`src/rtl/stopwatch_run_control.sv`:
```
// Run/pause/done control for the 0-59 s stopwatch: debounces Load/Start,
// captures a validated stop target and stops the counter when it is reached.
module stopwatch_run_control #(
  parameter int DEBOUNCE_CYCLES = 1000000,
  parameter int MAX_COUNT       = 59,
  parameter int CNT_W           = 6
) (
  input  logic             Clk,
  input  logic             Reset,
  input  logic             Load_Btn,
  input  logic             Start_Btn,
  input  logic [CNT_W-1:0] Stop,
  input  logic [CNT_W-1:0] Count,
  output logic [CNT_W-1:0] Target,
  output logic             Count_En,
  output logic             Counter_Clr,
  output logic             Done,
  output logic             Load_Err
);

  localparam int DB_W = (DEBOUNCE_CYCLES > 1) ? $clog2(DEBOUNCE_CYCLES) : 1;
  localparam logic [DB_W-1:0]  DB_LAST   = DB_W'(DEBOUNCE_CYCLES - 1);
  localparam logic [CNT_W-1:0] MAX_VALUE = CNT_W'(MAX_COUNT);

  typedef enum logic [2:0] {
    IDLE    = 3'd0,
    ARMED   = 3'd1,
    RUNNING = 3'd2,
    PAUSED  = 3'd3,
    DONE    = 3'd4
  } state_t;

  // Bit 0 is Load, bit 1 is Start.
  logic [1:0] btn_raw;
  logic [1:0] rise_pulse;
  logic       ld_p;
  logic       st_p;

  assign btn_raw = {Start_Btn, Load_Btn};
  assign ld_p    = rise_pulse[0];
  assign st_p    = rise_pulse[1];

  genvar gi;
  generate
    for (gi = 0; gi < 2; gi++) begin : g_btn
      logic            sync1_reg;
      logic            sync2_reg;
      logic            deb_reg;
      logic [DB_W-1:0] db_cnt_reg;

      always_ff @(posedge Clk) begin
        if (!Reset) begin
          sync1_reg  <= 1'b0;
          sync2_reg  <= 1'b0;
          deb_reg    <= 1'b0;
          db_cnt_reg <= '0;
        end else begin
          sync1_reg <= btn_raw[gi];
          sync2_reg <= sync1_reg;
          if (sync2_reg == deb_reg) begin
            db_cnt_reg <= '0;
          end else if (db_cnt_reg == DB_LAST) begin
            deb_reg    <= sync2_reg;
            db_cnt_reg <= '0;
          end else begin
            db_cnt_reg <= db_cnt_reg + 1'b1;
          end
        end
      end

      // Pulse is the cycle in which the debounced level is about to rise.
      assign rise_pulse[gi] = sync2_reg & ~deb_reg & (db_cnt_reg == DB_LAST);
    end
  endgenerate

  state_t           state_reg, state_next;
  logic [CNT_W-1:0] target_reg, target_next;
  logic             load_err_reg, load_err_next;
  logic             clr_reg, clr_next;
  logic             count_en_reg;
  logic             done_reg;

  always_comb begin
    state_next    = state_reg;
    target_next   = target_reg;
    load_err_next = load_err_reg;
    clr_next      = 1'b0;
    if (state_reg == RUNNING) begin
      // Reaching the target wins over a pause request; loads are ignored here.
      if (Count == target_reg) begin
        state_next = DONE;
      end else if (st_p) begin
        state_next = PAUSED;
      end
    end else if (ld_p) begin
      if (Stop <= MAX_VALUE) begin
        target_next   = Stop;
        load_err_next = 1'b0;
        clr_next      = 1'b1;
        state_next    = ARMED;
      end else begin
        load_err_next = 1'b1;
      end
    end else if (st_p && (state_reg == ARMED || state_reg == PAUSED)) begin
      state_next = RUNNING;
    end
  end

  always_ff @(posedge Clk) begin
    if (!Reset) begin
      state_reg    <= IDLE;
      target_reg   <= '0;
      load_err_reg <= 1'b0;
      clr_reg      <= 1'b0;
      count_en_reg <= 1'b0;
      done_reg     <= 1'b0;
    end else begin
      state_reg    <= state_next;
      target_reg   <= target_next;
      load_err_reg <= load_err_next;
      clr_reg      <= clr_next;
      count_en_reg <= (state_next == RUNNING);
      done_reg     <= (state_next == DONE);
    end
  end

  assign Target      = target_reg;
  assign Count_En    = count_en_reg;
  assign Counter_Clr = clr_reg;
  assign Done        = done_reg;
  assign Load_Err    = load_err_reg;

endmodule

```
`config.mk`:
```
export PLATFORM = ihp-sg13g2
export DESIGN_NAME = stopwatch_run_control
export DESIGN_NICKNAME = d
export VERILOG_FILES = /design/src/rtl/stopwatch_run_control.sv
export SDC_FILE = /design/constraint.sdc
export NUM_CORES = 1
export LEC_CHECK = 0
export BUFFER_PORTS_ARGS = -buffer_cell sg13g2_buf_4
export CAP_MARGIN = 20
export CORE_MARGIN = 35
export CORE_UTILIZATION = 53
export DETAILED_ROUTE_END_ITERATION = 6
export GPL_TIMING_DRIVEN = 0
export PLACE_DENSITY = 0.78
export RECOVER_POWER = 100
export SYNTH_ARGS = -nofsm -noshare
export SYNTH_HDL_FRONTEND = slang
export SYNTH_SLANG_ARGS = --single-unit
export TNS_END_PERCENT = 10
```
`constraint.sdc`:
```
create_clock -name Clk -period 1.4 [get_ports Clk]
set_clock_uncertainty 0.1 [all_clocks]
set_input_delay 0 -clock Clk [delete_from_list [all_inputs] [get_ports Clk]]
set_output_delay 0 -clock Clk [all_outputs]
set_load 0.05 [all_outputs]
```
== Word-level counts from Yosys, hierarchy flattened ==
Index checks and enable logic that the tools add are counted.
Cells by class
  add/sub/neg operators: 2
  multipliers: 0
  div/mod/pow operators: 0
  $lt $le $gt $ge: 1
  eq/ne operators: 10
  shifts and indexed selects: 0
  mux-type cells: 8
  bitwise logic cells: 11
  reductions and logical operators: 9
Operators by type and width (number)
  adder 20 x 1 -> 20 bit (second input constant): 2
  equality test 20 bit (second input constant): 2
  two-way mux 3 bit: 6
  equality test 3 x 2 -> 1 bit (second input constant): 3
  OR reduction 3 bit: 3
  NOT 1 bit: 7
  equality test 6 bit: 1
  less-or-equal comparator 6 bit (second input constant): 1
  AND reduction 2 bit: 3
  AND 1 bit: 4
  equality test 3 x 1 -> 1 bit (second input constant): 1
  equality test 3 bit (second input constant): 1
  AND reduction 3 bit: 1
  equality test 1 bit: 2
  two-way mux 1 bit: 2
  logical AND 1 bit: 1
  logical OR 1 bit: 1
Word-level totals
  register bits after elaboration: 59
  latch bits: 0
  RAM bits: 0
  ROM bits: 0
  input port bits: 16
  logic and storage cells: 55
  memories kept: 0

== Longest topological paths before layout ==
Gate-level depths: netlist (run 1).
  depth after elaboration: 8
  gate-level depth with buffers: 7
  gate-level depth less buffers: 6

== Worst setup path before layout (run 1) ==
Ideal clock, no wire load.
  kind: reg2reg
  from: reg g_btn[0].db_cnt_reg[1]
  to: reg target_reg[2], in the netlist Target[2]
  library setup time: 117 ps
  data arrival time: 1207 ps
  required time: 1183 ps
  setup slack: -24 ps
  cell stages (with the launch flop): 8
  cell sequence: dfrbpq_1 > and4_2 > nand3_1 > nor4_2 > nand3_1 > buf_4 > mux2_1 > and2_1
Between the ends
  cells in the longest elaborated chain, start to end: 3
RTL lines
  from (decl): line 49  | logic [DB_W-1:0] db_cnt_reg;
  from (signal assigned): line 66  | db_cnt_reg <= db_cnt_reg + 1'b1;
  equality test 20 bit: line 72  | assign rise_pulse[gi] = sync2_reg & ~deb_reg & (db_cnt_reg == DB_LAST);
  AND 1 bit: line 72
  AND reduction 3 bit (no source line)
  to (signal assigned): line 119  | target_reg <= target_next;
  to (decl): line 77  | logic [CNT_W-1:0] target_reg, target_next;
No other way between the ends.
A chain may end at the register's enable or synchronous reset.

== Worst setup path in the final report (run 1) ==
  from: reg g_btn[1].db_cnt_reg[1]
  to: reg count_en_reg, in the netlist Count_En
Between the ends
  cells in the longest elaborated chain, start to end: 7
  elaborated cells between the ends (all ways): 9
  those cells by class: eq/ne (2); mux (5); bitwise (1); reduce/logical (1)
RTL lines
  from (decl): line 49
  from (signal assigned): line 66
  equality test 20 bit (*): line 72
  AND 1 bit (*): line 72
  logical AND 1 bit: line 104  | end else if (st_p && (state_reg == ARMED || state_reg == PAUSED)) begin
  two-way mux 3 bit: line 104
  two-way mux 3 bit: line 95  | end else if (ld_p) begin
  two-way mux 3 bit (*): line 88  | if (state_reg == RUNNING) begin
  equality test 3 x 2 -> 1 bit (*): line 122  | count_en_reg <= (state_next == RUNNING);
  to (signal assigned): line 122
  to (decl): line 80  | logic count_en_reg;
Mark *: on every way between the ends. The rest lies on a longest branch, timed or not.

==> flow_metrics.env, run 1 <==
export IMPL_cp_num_buf_inv=2
export IMPL_firstDrtPassIters=6
export IMPL_initial_core_util=0.557
export IMPL_crit_cells=8
export IMPL_rows=25
export IMPL_synth_ff_type="dfrbpq_1"
export IMPL_crit_chain="nand4_1 > nor4_2 > buf_1 > nand3_1 > o21ai_1 > nand3_1 > buf_1 > nor4_2"
export IMPL_critPathCapture="Count_En"
export IMPL_cts_clk_slew_worst_paths_ps=30
export IMPL_grt_overflow=0
export IMPL_dpl_hpwl_mm=6.10
export IMPL_synth_comb_area_leader="simple AND/OR/NAND/NOR gates"
export IMPL_r2r_setup_slack_ps=-130
export IMPL_ys_warn_count=1
export IMPL_path_class="reg -> reg"
export IMPL_place_congestion=0.520
export IMPL_synth_top_area_frac=0.555
export IMPL_ys_seq_area_frac=0.555
export IMPL_path_delay_family="simple AND/OR/NAND/NOR gates"
export IMPL_cts_buffers=17
export IMPL_dp_cells=372
export IMPL_track_usage=0.0476
export IMPL_worstMarginPinSlew_ps=264
export IMPL_drc=0
export IMPL_die_height_um=169
export IMPL_relSlewSlack=0.895
export IMPL_drt_iter0_drc=222
export IMPL_min_period_over_period=1.10
export IMPL_ioPinCount=26
export IMPL_path_max_fanout=5
export IMPL_fmaxAchievable_mhz=652
export IMPL_grt_pass1_vias=2465
export IMPL_synth_cell_types=29
export IMPL_clockRootBuffer="buf_4"
export IMPL_synthSimpleGateAreaFrac=0.260
export IMPL_vdd_ir_drop_max_mv=7.32
export IMPL_portBuffers=25
export IMPL_p_leak_nw=187
export IMPL_setup_viol=19
export IMPL_r2r_worst_path_cells=8
export IMPL_violations="fanout limit, setup timing"
export IMPL_drtAntennaViolNets=0
export IMPL_status="complete, but fails checks"
export IMPL_cp_end_kind="register"
export IMPL_cts_sinks=59
export IMPL_syn_cell_area_sq_mm=0.00521
export IMPL_critPathMaxStageDelay_ps=200
export IMPL_routed_wl_mm=10.2
export IMPL_nFillCells=365
export IMPL_hp_class="in -> reg"
export IMPL_arrival_ps=1630
export IMPL_slowest_stage="dfrbpq_2"
export IMPL_clock_latency_ps=330
export IMPL_syn_avg_cell_area_sq_um=18.3
export IMPL_drive_gt1_frac=0.166
export IMPL_clockBufferDepth=2
export IMPL_dieWidth_um=169
export IMPL_drv_fanout=1
export IMPL_antennaDiodeCount=0
export IMPL_ys_ff_latch=59
export IMPL_routed_wl_metal3_mm=4.01
export IMPL_rsz0062_at_grt="yes"
export IMPL_whs_ps=92.2
export IMPL_synth_xor_area_frac=0.120
export IMPL_vias=2514
export IMPL_yosysMostFrequentCell="dfrbpq_1"
export IMPL_min_from="Stop[4]"
export IMPL_antenna_found_initial=0
export IMPL_power_density_mw_per_mm2=539
export IMPL_vias_per_cell=5.48
export IMPL_grt_pass1_wl_mm=15.3
export IMPL_start_kind="register"
export IMPL_hold_depth=5
export IMPL_wl_metal2_mm=5.65
export IMPL_synth_largest_area_cell="dfrbpq_1"
export IMPL_synth_area_top_cells="dfrbpq_1, xor2_1, nor2_1"
export IMPL_critPathLaunch="g_btn[1].db_cnt_reg[1]"
export IMPL_synth_cells=284
export IMPL_grt_max_degree=17
export IMPL_cts_tree="done"
export IMPL_crit_required_ps=1490
export IMPL_detailroute_wirelength_metal4_um=542
export IMPL_hold_viol_final=0
export IMPL_synthTopCellsByCount="dfrbpq_1, nor2_1, xor2_1, nand2_1"
export IMPL_nNetsFinal=462
export IMPL_r2r_start="g_btn[1].db_cnt_reg[1]"
export IMPL_r2r_end="Count_En"
export IMPL_final_max_slew_viol_count=0
export IMPL_synth_compound_area_frac=0.0188
export IMPL_fin_ws_ps=-134
export IMPL_largest_reg_flops=40
export IMPL_wl_per_cell_um=22.2
export IMPL_muxShareOfSynthArea=0.0244
export IMPL_core_area_sq_mm=0.00934
export IMPL_area_delta_synth_final_pct=37.9
export IMPL_htree_num_levels=4
export IMPL_final_cells=459
export IMPL_dieArea_sq_mm=0.0286
export IMPL_layout_min_cycle_time_ps=1530
export IMPL_maxCapViolCount=0
export IMPL_taps=0
[worst min-delay path: stages]
cell and delay (ps):
buf_4 60, nand4_1 100, nand3_1 110, a22oi_1 160, nor2_1 60
[what timing repair did]
action / in CTS / in global routing
pin swaps: 14 / 26
cloned: 0 / 0
gates resized for setup: 26 / 21
hold endpoints to repair: 22 / 0
setup buffers: 24 / 17
setup endpoints to repair: 45 / 33
hold buffers: 17 / 0
[worst min path at each step]
stage | to
floorplan | Target[5]
global placement | g_btn[1].sync1_reg
detailed placement | g_btn[0].sync1_reg
CTS | state_reg[1]
global route | g_btn[0].sync1_reg
finish | state_reg[1]
[stage by stage]
stage | util | area (sq um) | TNS [ps] | setup slack (ps) | total power [W]
global route | 0.768 | 7180 | -3940 | -244 | 0.00398
CTS | 0.759 | 7090 | -477 | -61.8 | 0.00388
detailed placement | 0.646 | 6030 | -12430 | -509 | 0.00238
global placement | 0.642 | 6000 | -4790 | -188 | 0.00238
finish | 0.768 | 7180 | -1460 | -134 | 0.00387
floorplan | - | 5630 | -67.8 | -11.5 | 0.00235
[cell families after synthesis]
group                     Yosys count
AOI/OAI and AO/OA                  10
xor gates and xnor gates           43
buffers and inverters              14
DFF                                59
muxes                               7
other                               1
and+or+nand+nor                   150
[layout make-up]
cell class | count | area, sq um | share of cell area
Sequential cell | 59 | 2920 | 0.408
Multi-Input combinational cell | 210 | 2280 | 0.317
Timing Repair Buffer | 87 | 931 | 0.130
Clock buffer | 27 | 464 | 0.0647
Tie cell | 59 | 428 | 0.0597
Buffer | 5 | 85.3 | 0.0119
Inverter | 7 | 38.1 | 0.00531
Clock inverter | 5 | 27.2 | 0.00379
[report_power, final]
part | switching, W | internal [W] | total [W]
Combinational | 0.0000503 | 0.0000586 | 0.000109
Sequential | 0.00000233 | 0.00229 | 0.00229
Clock | 0.000518 | 0.000950 | 0.00147
[placed cells by master, fill, tap and decap left out, types with 6 or more instances in the layout]
cell	synthesis	routed
buf_1	2	60
tiehi	1	59
nor2_1	48	45
dfrbpq_1	59	40
xor2_1	26	26
buf_8	0	21
nand2_1	20	20
dfrbpq_2	0	19
xnor2_1	17	17
nand3_1	17	17
dlygate4sd3_1	0	17
nand4_1	16	16
buf_4	1	15
and2_1	16	14
inv_1	7	12
mux2_1	7	7
nand2b_1	6	6
nor4_2	2	6
buf_2	4	6
[per-layer routing]
layer | global-route usage | share of wire | vias to the layer above
Metal2 | 0.127 | 0.55 | 1130
Metal1 | - | - | 1286
Metal3 | 0.0693 | 0.39 | 98
Metal4 | 0.000614 | 0.053 | 0
Metal5 | 0 | 0 | -
(Power assumes the default switching activity.)
==> inputs of run 2 (changes only) <==
--- a/config.mk
+++ b/config.mk
@@ -8,10 +8,10 @@
 export BUFFER_PORTS_ARGS = -buffer_cell sg13g2_buf_4
 export CAP_MARGIN = 20
 export CORE_MARGIN = 35
-export CORE_UTILIZATION = 53
+export CORE_UTILIZATION = 54
 export DETAILED_ROUTE_END_ITERATION = 6
 export GPL_TIMING_DRIVEN = 0
-export PLACE_DENSITY = 0.78
+export PLACE_DENSITY = 0.76
 export RECOVER_POWER = 100
 export SYNTH_ARGS = -nofsm -noshare
 export SYNTH_HDL_FRONTEND = slang
==> constraint.sdc (replaced) <==
create_clock -name Clk -period 1.75 [get_ports Clk]
set_clock_uncertainty 0.1 [all_clocks]
set_input_delay 0 -clock Clk [delete_from_list [all_inputs] [get_ports Clk]]
set_output_delay 0 -clock Clk [all_outputs]
set_load 0.05 [all_outputs]
==> run 2 against run 1 <==
Clock power is 27% lower. Critical endpoint is now g_btn[0].db_cnt_reg[16]. Total power shrank 23%. Largest power group unchanged. Critical path depth up 2. Global-route usage decreased by 0.46 points. Wire length decreased by 17%. The run ends with fanout limit unresolved.
==> flow_metrics.env, run 2 (same netlist as run 1, synthesis figures left out) <==
export IMPL_status="complete, but fails checks"
export IMPL_violations="fanout limit"
export IMPL_firstDrtPassIters=4
export IMPL_clockRootBuffer="buf_4"
export IMPL_critPathMaxStageDelay_ps=220
export IMPL_grt_pass1_wl_mm=13.7
export IMPL_p_leak_nw=200
export IMPL_vias_per_cell=5.20
export IMPL_antennaDiodeCount=0
export IMPL_htree_num_levels=4
export IMPL_fmaxAchievable_mhz=613
export IMPL_nFillCells=419
export IMPL_path_class="reg -> reg"
export IMPL_drive_gt1_frac=0.111
export IMPL_largest_reg_flops=40
export IMPL_regArea_sq_mm=0.00289
export IMPL_min_from="Count[2]"
export IMPL_cts_buffers=17
export IMPL_grt_overflow=0
export IMPL_relSlewSlack=0.898
export IMPL_portBuffers=25
export IMPL_area_delta_synth_final_pct=27.9
export IMPL_clock_latency_ps=330
export IMPL_cp_common_cell="buf_2"
export IMPL_wl_per_cell_um=20.5
export IMPL_clockBufferDepth=2
export IMPL_antenna_found_initial=0
export IMPL_r2r_end="g_btn[0].db_cnt_reg[16]"
export IMPL_dp_cells=372
export IMPL_maxCapViolCount=0
export IMPL_min_period_over_period=0.932
export IMPL_vdd_ir_drop_max_mv=3.45
export IMPL_hp_class="in -> reg"
export IMPL_dieArea_sq_mm=0.0283
export IMPL_drv_fanout=1
export IMPL_routed_wl_mm=8.48
export IMPL_rows=25
export IMPL_dpl_hpwl_mm=6.26
export IMPL_path_max_fanout=8
export IMPL_r2r_start="g_btn[0].db_cnt_reg[6]"
export IMPL_dieWidth_um=168
export IMPL_hold_end="Done"
export IMPL_final_max_slew_viol_count=0
export IMPL_drt_iter0_drc=122
export IMPL_taps=0
export IMPL_place_congestion=0.529
export IMPL_start_kind="register"
export IMPL_slowest_stage="dfrbpq_1"
export IMPL_cts_tree="done"
export IMPL_arrival_ps=1750
export IMPL_nNetsFinal=426
export IMPL_setup_viol=0
export IMPL_cts_sinks=59
export IMPL_rsz0062_at_grt="no"
export IMPL_ioPinCount=26
export IMPL_layout_min_cycle_time_ps=1630
export IMPL_hold_viol_final=0
export IMPL_whs_ps=82.9
export IMPL_final_cell_mix="dfrbpq_1, tiehi, nor2_1"
export IMPL_multi_input_area_sq_mm=0.00224
export IMPL_core_area_sq_mm=0.00925
export IMPL_final_cells=413
export IMPL_worstMarginPinSlew_ps=257
export IMPL_setup_tns_final_ps=0
export IMPL_grt_pass1_vias=2257
export IMPL_r2r_worst_path_cells=10
export IMPL_report_power_total_w=0.00298
export IMPL_hold_depth=6
export IMPL_vias=2148
export IMPL_grt_max_degree=17
export IMPL_r2r_setup_slack_ps=120
export IMPL_crit_chain="nor4_2 > nand4_1 > buf_2 > nor3_2 > or2_1 > buf_1 > buf_2 > buf_2 > buf_2 > nor2_1"
export IMPL_preCtsSetupSlack_ps=-190
export IMPL_cts_clk_slew_worst_paths_ps=30
export IMPL_initial_core_util=0.563
export IMPL_crit_required_ps=1860
export IMPL_cp_end_kind="register"
export IMPL_fin_ws_ps=119
export IMPL_die_height_um=168
export IMPL_critPathLaunch="g_btn[0].db_cnt_reg[6]"
export IMPL_drtAntennaViolNets=0
export IMPL_power_density_mw_per_mm2=448
export IMPL_drc=0
export IMPL_track_usage=0.0430
==> run 2: worst max-delay path by stage <==
stage	end	cells after the start
after floorplan	Target[2]	7
after global placement	g_btn[0].db_cnt_reg[14]	7
after detailed placement	g_btn[0].db_cnt_reg[16]	9
after CTS	g_btn[0].db_cnt_reg[16]	10
after global routing	g_btn[0].db_cnt_reg[14]	9
final	g_btn[0].db_cnt_reg[16]	10
==> run 2: per-stage QoR <==
step | instance area [sq um] | util
after floorplan | 5630 | -
after global placement | 5990 | 0.647
after detailed placement | 6030 | 0.651
after CTS | 6700 | 0.724
after global routing | 6660 | 0.719
final | 6660 | 0.719
==> run 2: per-layer routing <==
layer	global-route usage	routed length [um]	vias to the layer above
Metal5	0	0	-
Metal4	0	112	0
Metal3	0.0687	3890	25
Metal2	0.107	4480	916
Metal1	-	-	1207
==> run 2: layout make-up <==
cell class,count,area share
Sequential cell,59,0.434
Tie cell,59,0.0643
Inverter,7,0.00572
Multi-Input combinational cell,210,0.336
Clock buffer,17,0.0589
Clock inverter,5,0.00409
Buffer,7,0.00899
Timing Repair Buffer,49,0.0878
==> run 2: timing repair <==
item	4_1_cts	5_1_grt
gates resized for setup	3	5
endpoints found under the hold margin	22	0
setup endpoints to repair	16	21
hold buffers	13	0
pin swaps	2	3
setup buffers	3	3
==> run 2: where the power goes <==
group	switching [W]	total, W	internal [W]
logic	0.0000357	0.0000733	0.0000376
clock network	0.000380	0.00108	0.000696
registers	0.00000224	0.00183	0.00183
total	0.000418	0.00298	0.00256
==> run 2: worst max-delay path: cells and delay by family, from the launching register on <==
kind / cells / cell delay (ps)
simple gates: 5 / 630
buf+inv: 5 / 580
flops: 1 / 220
==> inputs of run 3 (changes only) <==
--- a/config.mk
+++ b/config.mk
@@ -7,11 +7,13 @@
 export LEC_CHECK = 0
 export BUFFER_PORTS_ARGS = -buffer_cell sg13g2_buf_4
 export CAP_MARGIN = 20
+export CELL_PAD_IN_SITES_DETAIL_PLACEMENT = 1
+export CELL_PAD_IN_SITES_GLOBAL_PLACEMENT = 2
 export CORE_MARGIN = 35
-export CORE_UTILIZATION = 54
+export CORE_UTILIZATION = 41
 export DETAILED_ROUTE_END_ITERATION = 6
 export GPL_TIMING_DRIVEN = 0
-export PLACE_DENSITY = 0.76
+export PLACE_DENSITY = 0.81
 export RECOVER_POWER = 100
 export SYNTH_ARGS = -nofsm -noshare
 export SYNTH_HDL_FRONTEND = slang
==> run 3 against run 2 <==
The run still ends with fanout limit unresolved. First-iteration DRC count down 63%. Total power rose by 0.34%. Non-clock buffer count increased by 1. Sequential power about the same. Clock power barely moved. Die area rose by 18%. Register-to-register slack is essentially flat. Largest cell class unchanged.
==> flow_metrics.env, run 3 (same netlist as run 1, synthesis figures left out) <==
export IMPL_slowest_stage="dfrbpq_1"
export IMPL_r2r_end="Target[0]"
export IMPL_status="complete, but fails checks"
export IMPL_p_sw_w=0.000428
export IMPL_taps=0
export IMPL_drtAntennaViolNets=0
export IMPL_grt_max_degree=17
export IMPL_antennaDiodeCount=0
export IMPL_rows=29
export IMPL_final_cell_mix="dfrbpq_1, tiehi, nor2_1"
export IMPL_r2r_worst_path_cells=8
export IMPL_setup_tns_final_ps=0
export IMPL_vias=2119
export IMPL_firstDrtPassIters=4
export IMPL_setup_viol=0
export IMPL_grt_pass1_wl_mm=14.6
export IMPL_core_area_sq_mm=0.0123
export IMPL_cp_common_cell="nand3_1"
export IMPL_drc=0
export IMPL_dieArea_sq_mm=0.0334
export IMPL_routed_wl_mm=9.04
export IMPL_layout_min_cycle_time_ps=1640
export IMPL_clockBufferDepth=2
export IMPL_r2r_start="g_btn[0].db_cnt_reg[0]"
export IMPL_violations="fanout limit"
export IMPL_metal3_usage=0.0537
export IMPL_worstMarginPinSlew_ps=270
export IMPL_hold_depth=6
export IMPL_hp_class="in -> reg"
export IMPL_portBuffers=25
export IMPL_vdd_ir_drop_max_mv=5.71
export IMPL_vias_per_cell=5.12
export IMPL_p_leak_nw=345
export IMPL_drv_fanout=1
export IMPL_use_metal4=0
export IMPL_arrival_ps=1750
export IMPL_wl_per_cell_um=21.8
export IMPL_hold_end="Count_En"
export IMPL_fin_util=0.542
export IMPL_clock_power_share=0.363
export IMPL_top_usage_layer="Metal2"
export IMPL_cp_end_kind="register"
export IMPL_relSlewSlack=0.892
export IMPL_internal_power_w=0.00256
export IMPL_place_congestion=0.485
export IMPL_start_kind="register"
export IMPL_seqPwrFrac=0.612
export IMPL_largest_reg_flops=40
export IMPL_fmaxAchievable_mhz=609
export IMPL_final_max_slew_viol_count=0
export IMPL_switching_share=0.143
export IMPL_r2r_setup_slack_ps=110
export IMPL_cts_buffers=17
export IMPL_htree_num_levels=4
export IMPL_nNetsFinal=427
export IMPL_crit_chain="and4_2 > nand3_1 > buf_1 > nor4_2 > nand3_1 > buf_4 > mux2_1 > and2_1"
export IMPL_antenna_found_initial=0
export IMPL_area_delta_synth_final_pct=28.1
export IMPL_cts_tree="done"
export IMPL_critPathMaxStageDelay_ps=230
export IMPL_cts_clk_slew_worst_paths_ps=30
export IMPL_clock_latency_ps=330
export IMPL_drt_iter0_drc=45
export IMPL_p_comb_frac=0.025
export IMPL_initial_core_util=0.423
export IMPL_maxCapViolCount=0
export IMPL_crit_required_ps=1860
export IMPL_ioPinCount=26
export IMPL_dieWidth_um=183
export IMPL_use_metal2=0.105
export IMPL_clockRootBuffer="buf_4"
export IMPL_min_from="Count[2]"
export IMPL_dp_cells=372
export IMPL_path_class="reg -> reg"
export IMPL_drive_gt1_frac=0.118
export IMPL_path_max_fanout=7
export IMPL_grt_overflow=0
export IMPL_track_usage=0.0382
export IMPL_hold_viol_final=0
export IMPL_dpl_hpwl_mm=6.63
export IMPL_cts_sinks=59
export IMPL_report_power_total_w=0.00299
export IMPL_die_height_um=183
export IMPL_min_period_over_period=0.938
export IMPL_power_density_mw_per_mm2=449
export IMPL_final_cells=414
export IMPL_grt_pass1_vias=2341
-- run 3: changes by cell type in the layout (fill, tap and decap cells not counted), sizes merged --
cell,delta
buf,+1
-- run 3: how the worst max path moves through the flow --
stage | startpoint | to | depth (start not counted)
after floorplan | g_btn[0].db_cnt_reg[1] | Target[2] | 7
after global placement | g_btn[0].db_cnt_reg[11] | g_btn[0].db_cnt_reg[17] | 7
after detailed placement | g_btn[0].db_cnt_reg[6] | g_btn[0].db_cnt_reg[13] | 9
after CTS | g_btn[0].db_cnt_reg[11] | g_btn[0].db_cnt_reg[13] | 9
after global routing | g_btn[1].db_cnt_reg[1] | g_btn[1].db_cnt_reg[13] | 10
final | g_btn[0].db_cnt_reg[0] | Target[0] | 8
-- run 3: metrics by stage --
| step | area, sq um | hold WS (ps) | setup slack, ps |
|---|---|---|---|
| floorplan | 5630 | -13.5 | 326 |
| CTS | 6700 | 88.3 | 11.5 |
| global route | 6670 | 82.6 | -15.6 |
| global placement | 5990 | 56.1 | 112 |
| detailed placement | 6030 | 57.1 | -212 |
| finish | 6670 | 95.8 | 109 |
-- run 3: layout make-up --
class	instances	area [sq um]
fill	829	5640
clock inverter	5	27.2
inverter	7	38.1
buffer	7	63.5
sequential	59	2890
multi-input combinational	210	2230
tie	59	428
clock buffer	17	392
timing repair buffer	50	595
-- run 3: routing by layer --
layer | vias to the layer above | wire length (um)
Metal1 | 1210 | -
Metal2 | 891 | 5570
Metal3 | 18 | 3410
Metal4 | 0 | 64
Metal5 | - | 0
-- run 3: worst max-delay path, delay by kind of cell, from the launching register on --
family                 cells  cell delay [ps]
AND/OR/NAND/NOR            5              780
buffers and inverters      2              260
flip-flops                 1              230
multiplexers               1              140
-- run 3: timing repair --
item	in CTS	in global routing
hold endpoints to repair	22	0
resized for setup	4	4
setup buffers	3	4
pin swaps	4	4
endpoints found under the setup margin	16	23
hold buffers	13	0
-- run 3: power by group through the flow --
stage	clock, W	combinational [W]	sequential (W)
2_1_floorplan	0	0.0000278	0.00185
3_3_place_gp	0	0.0000527	0.00185
3_5_place_dp	0	0.0000552	0.00185
4_1_cts	0.00112	0.0000719	0.00183
5_1_grt	0.00117	0.0000816	0.00183
6_report	0.00109	0.0000733	0.00183
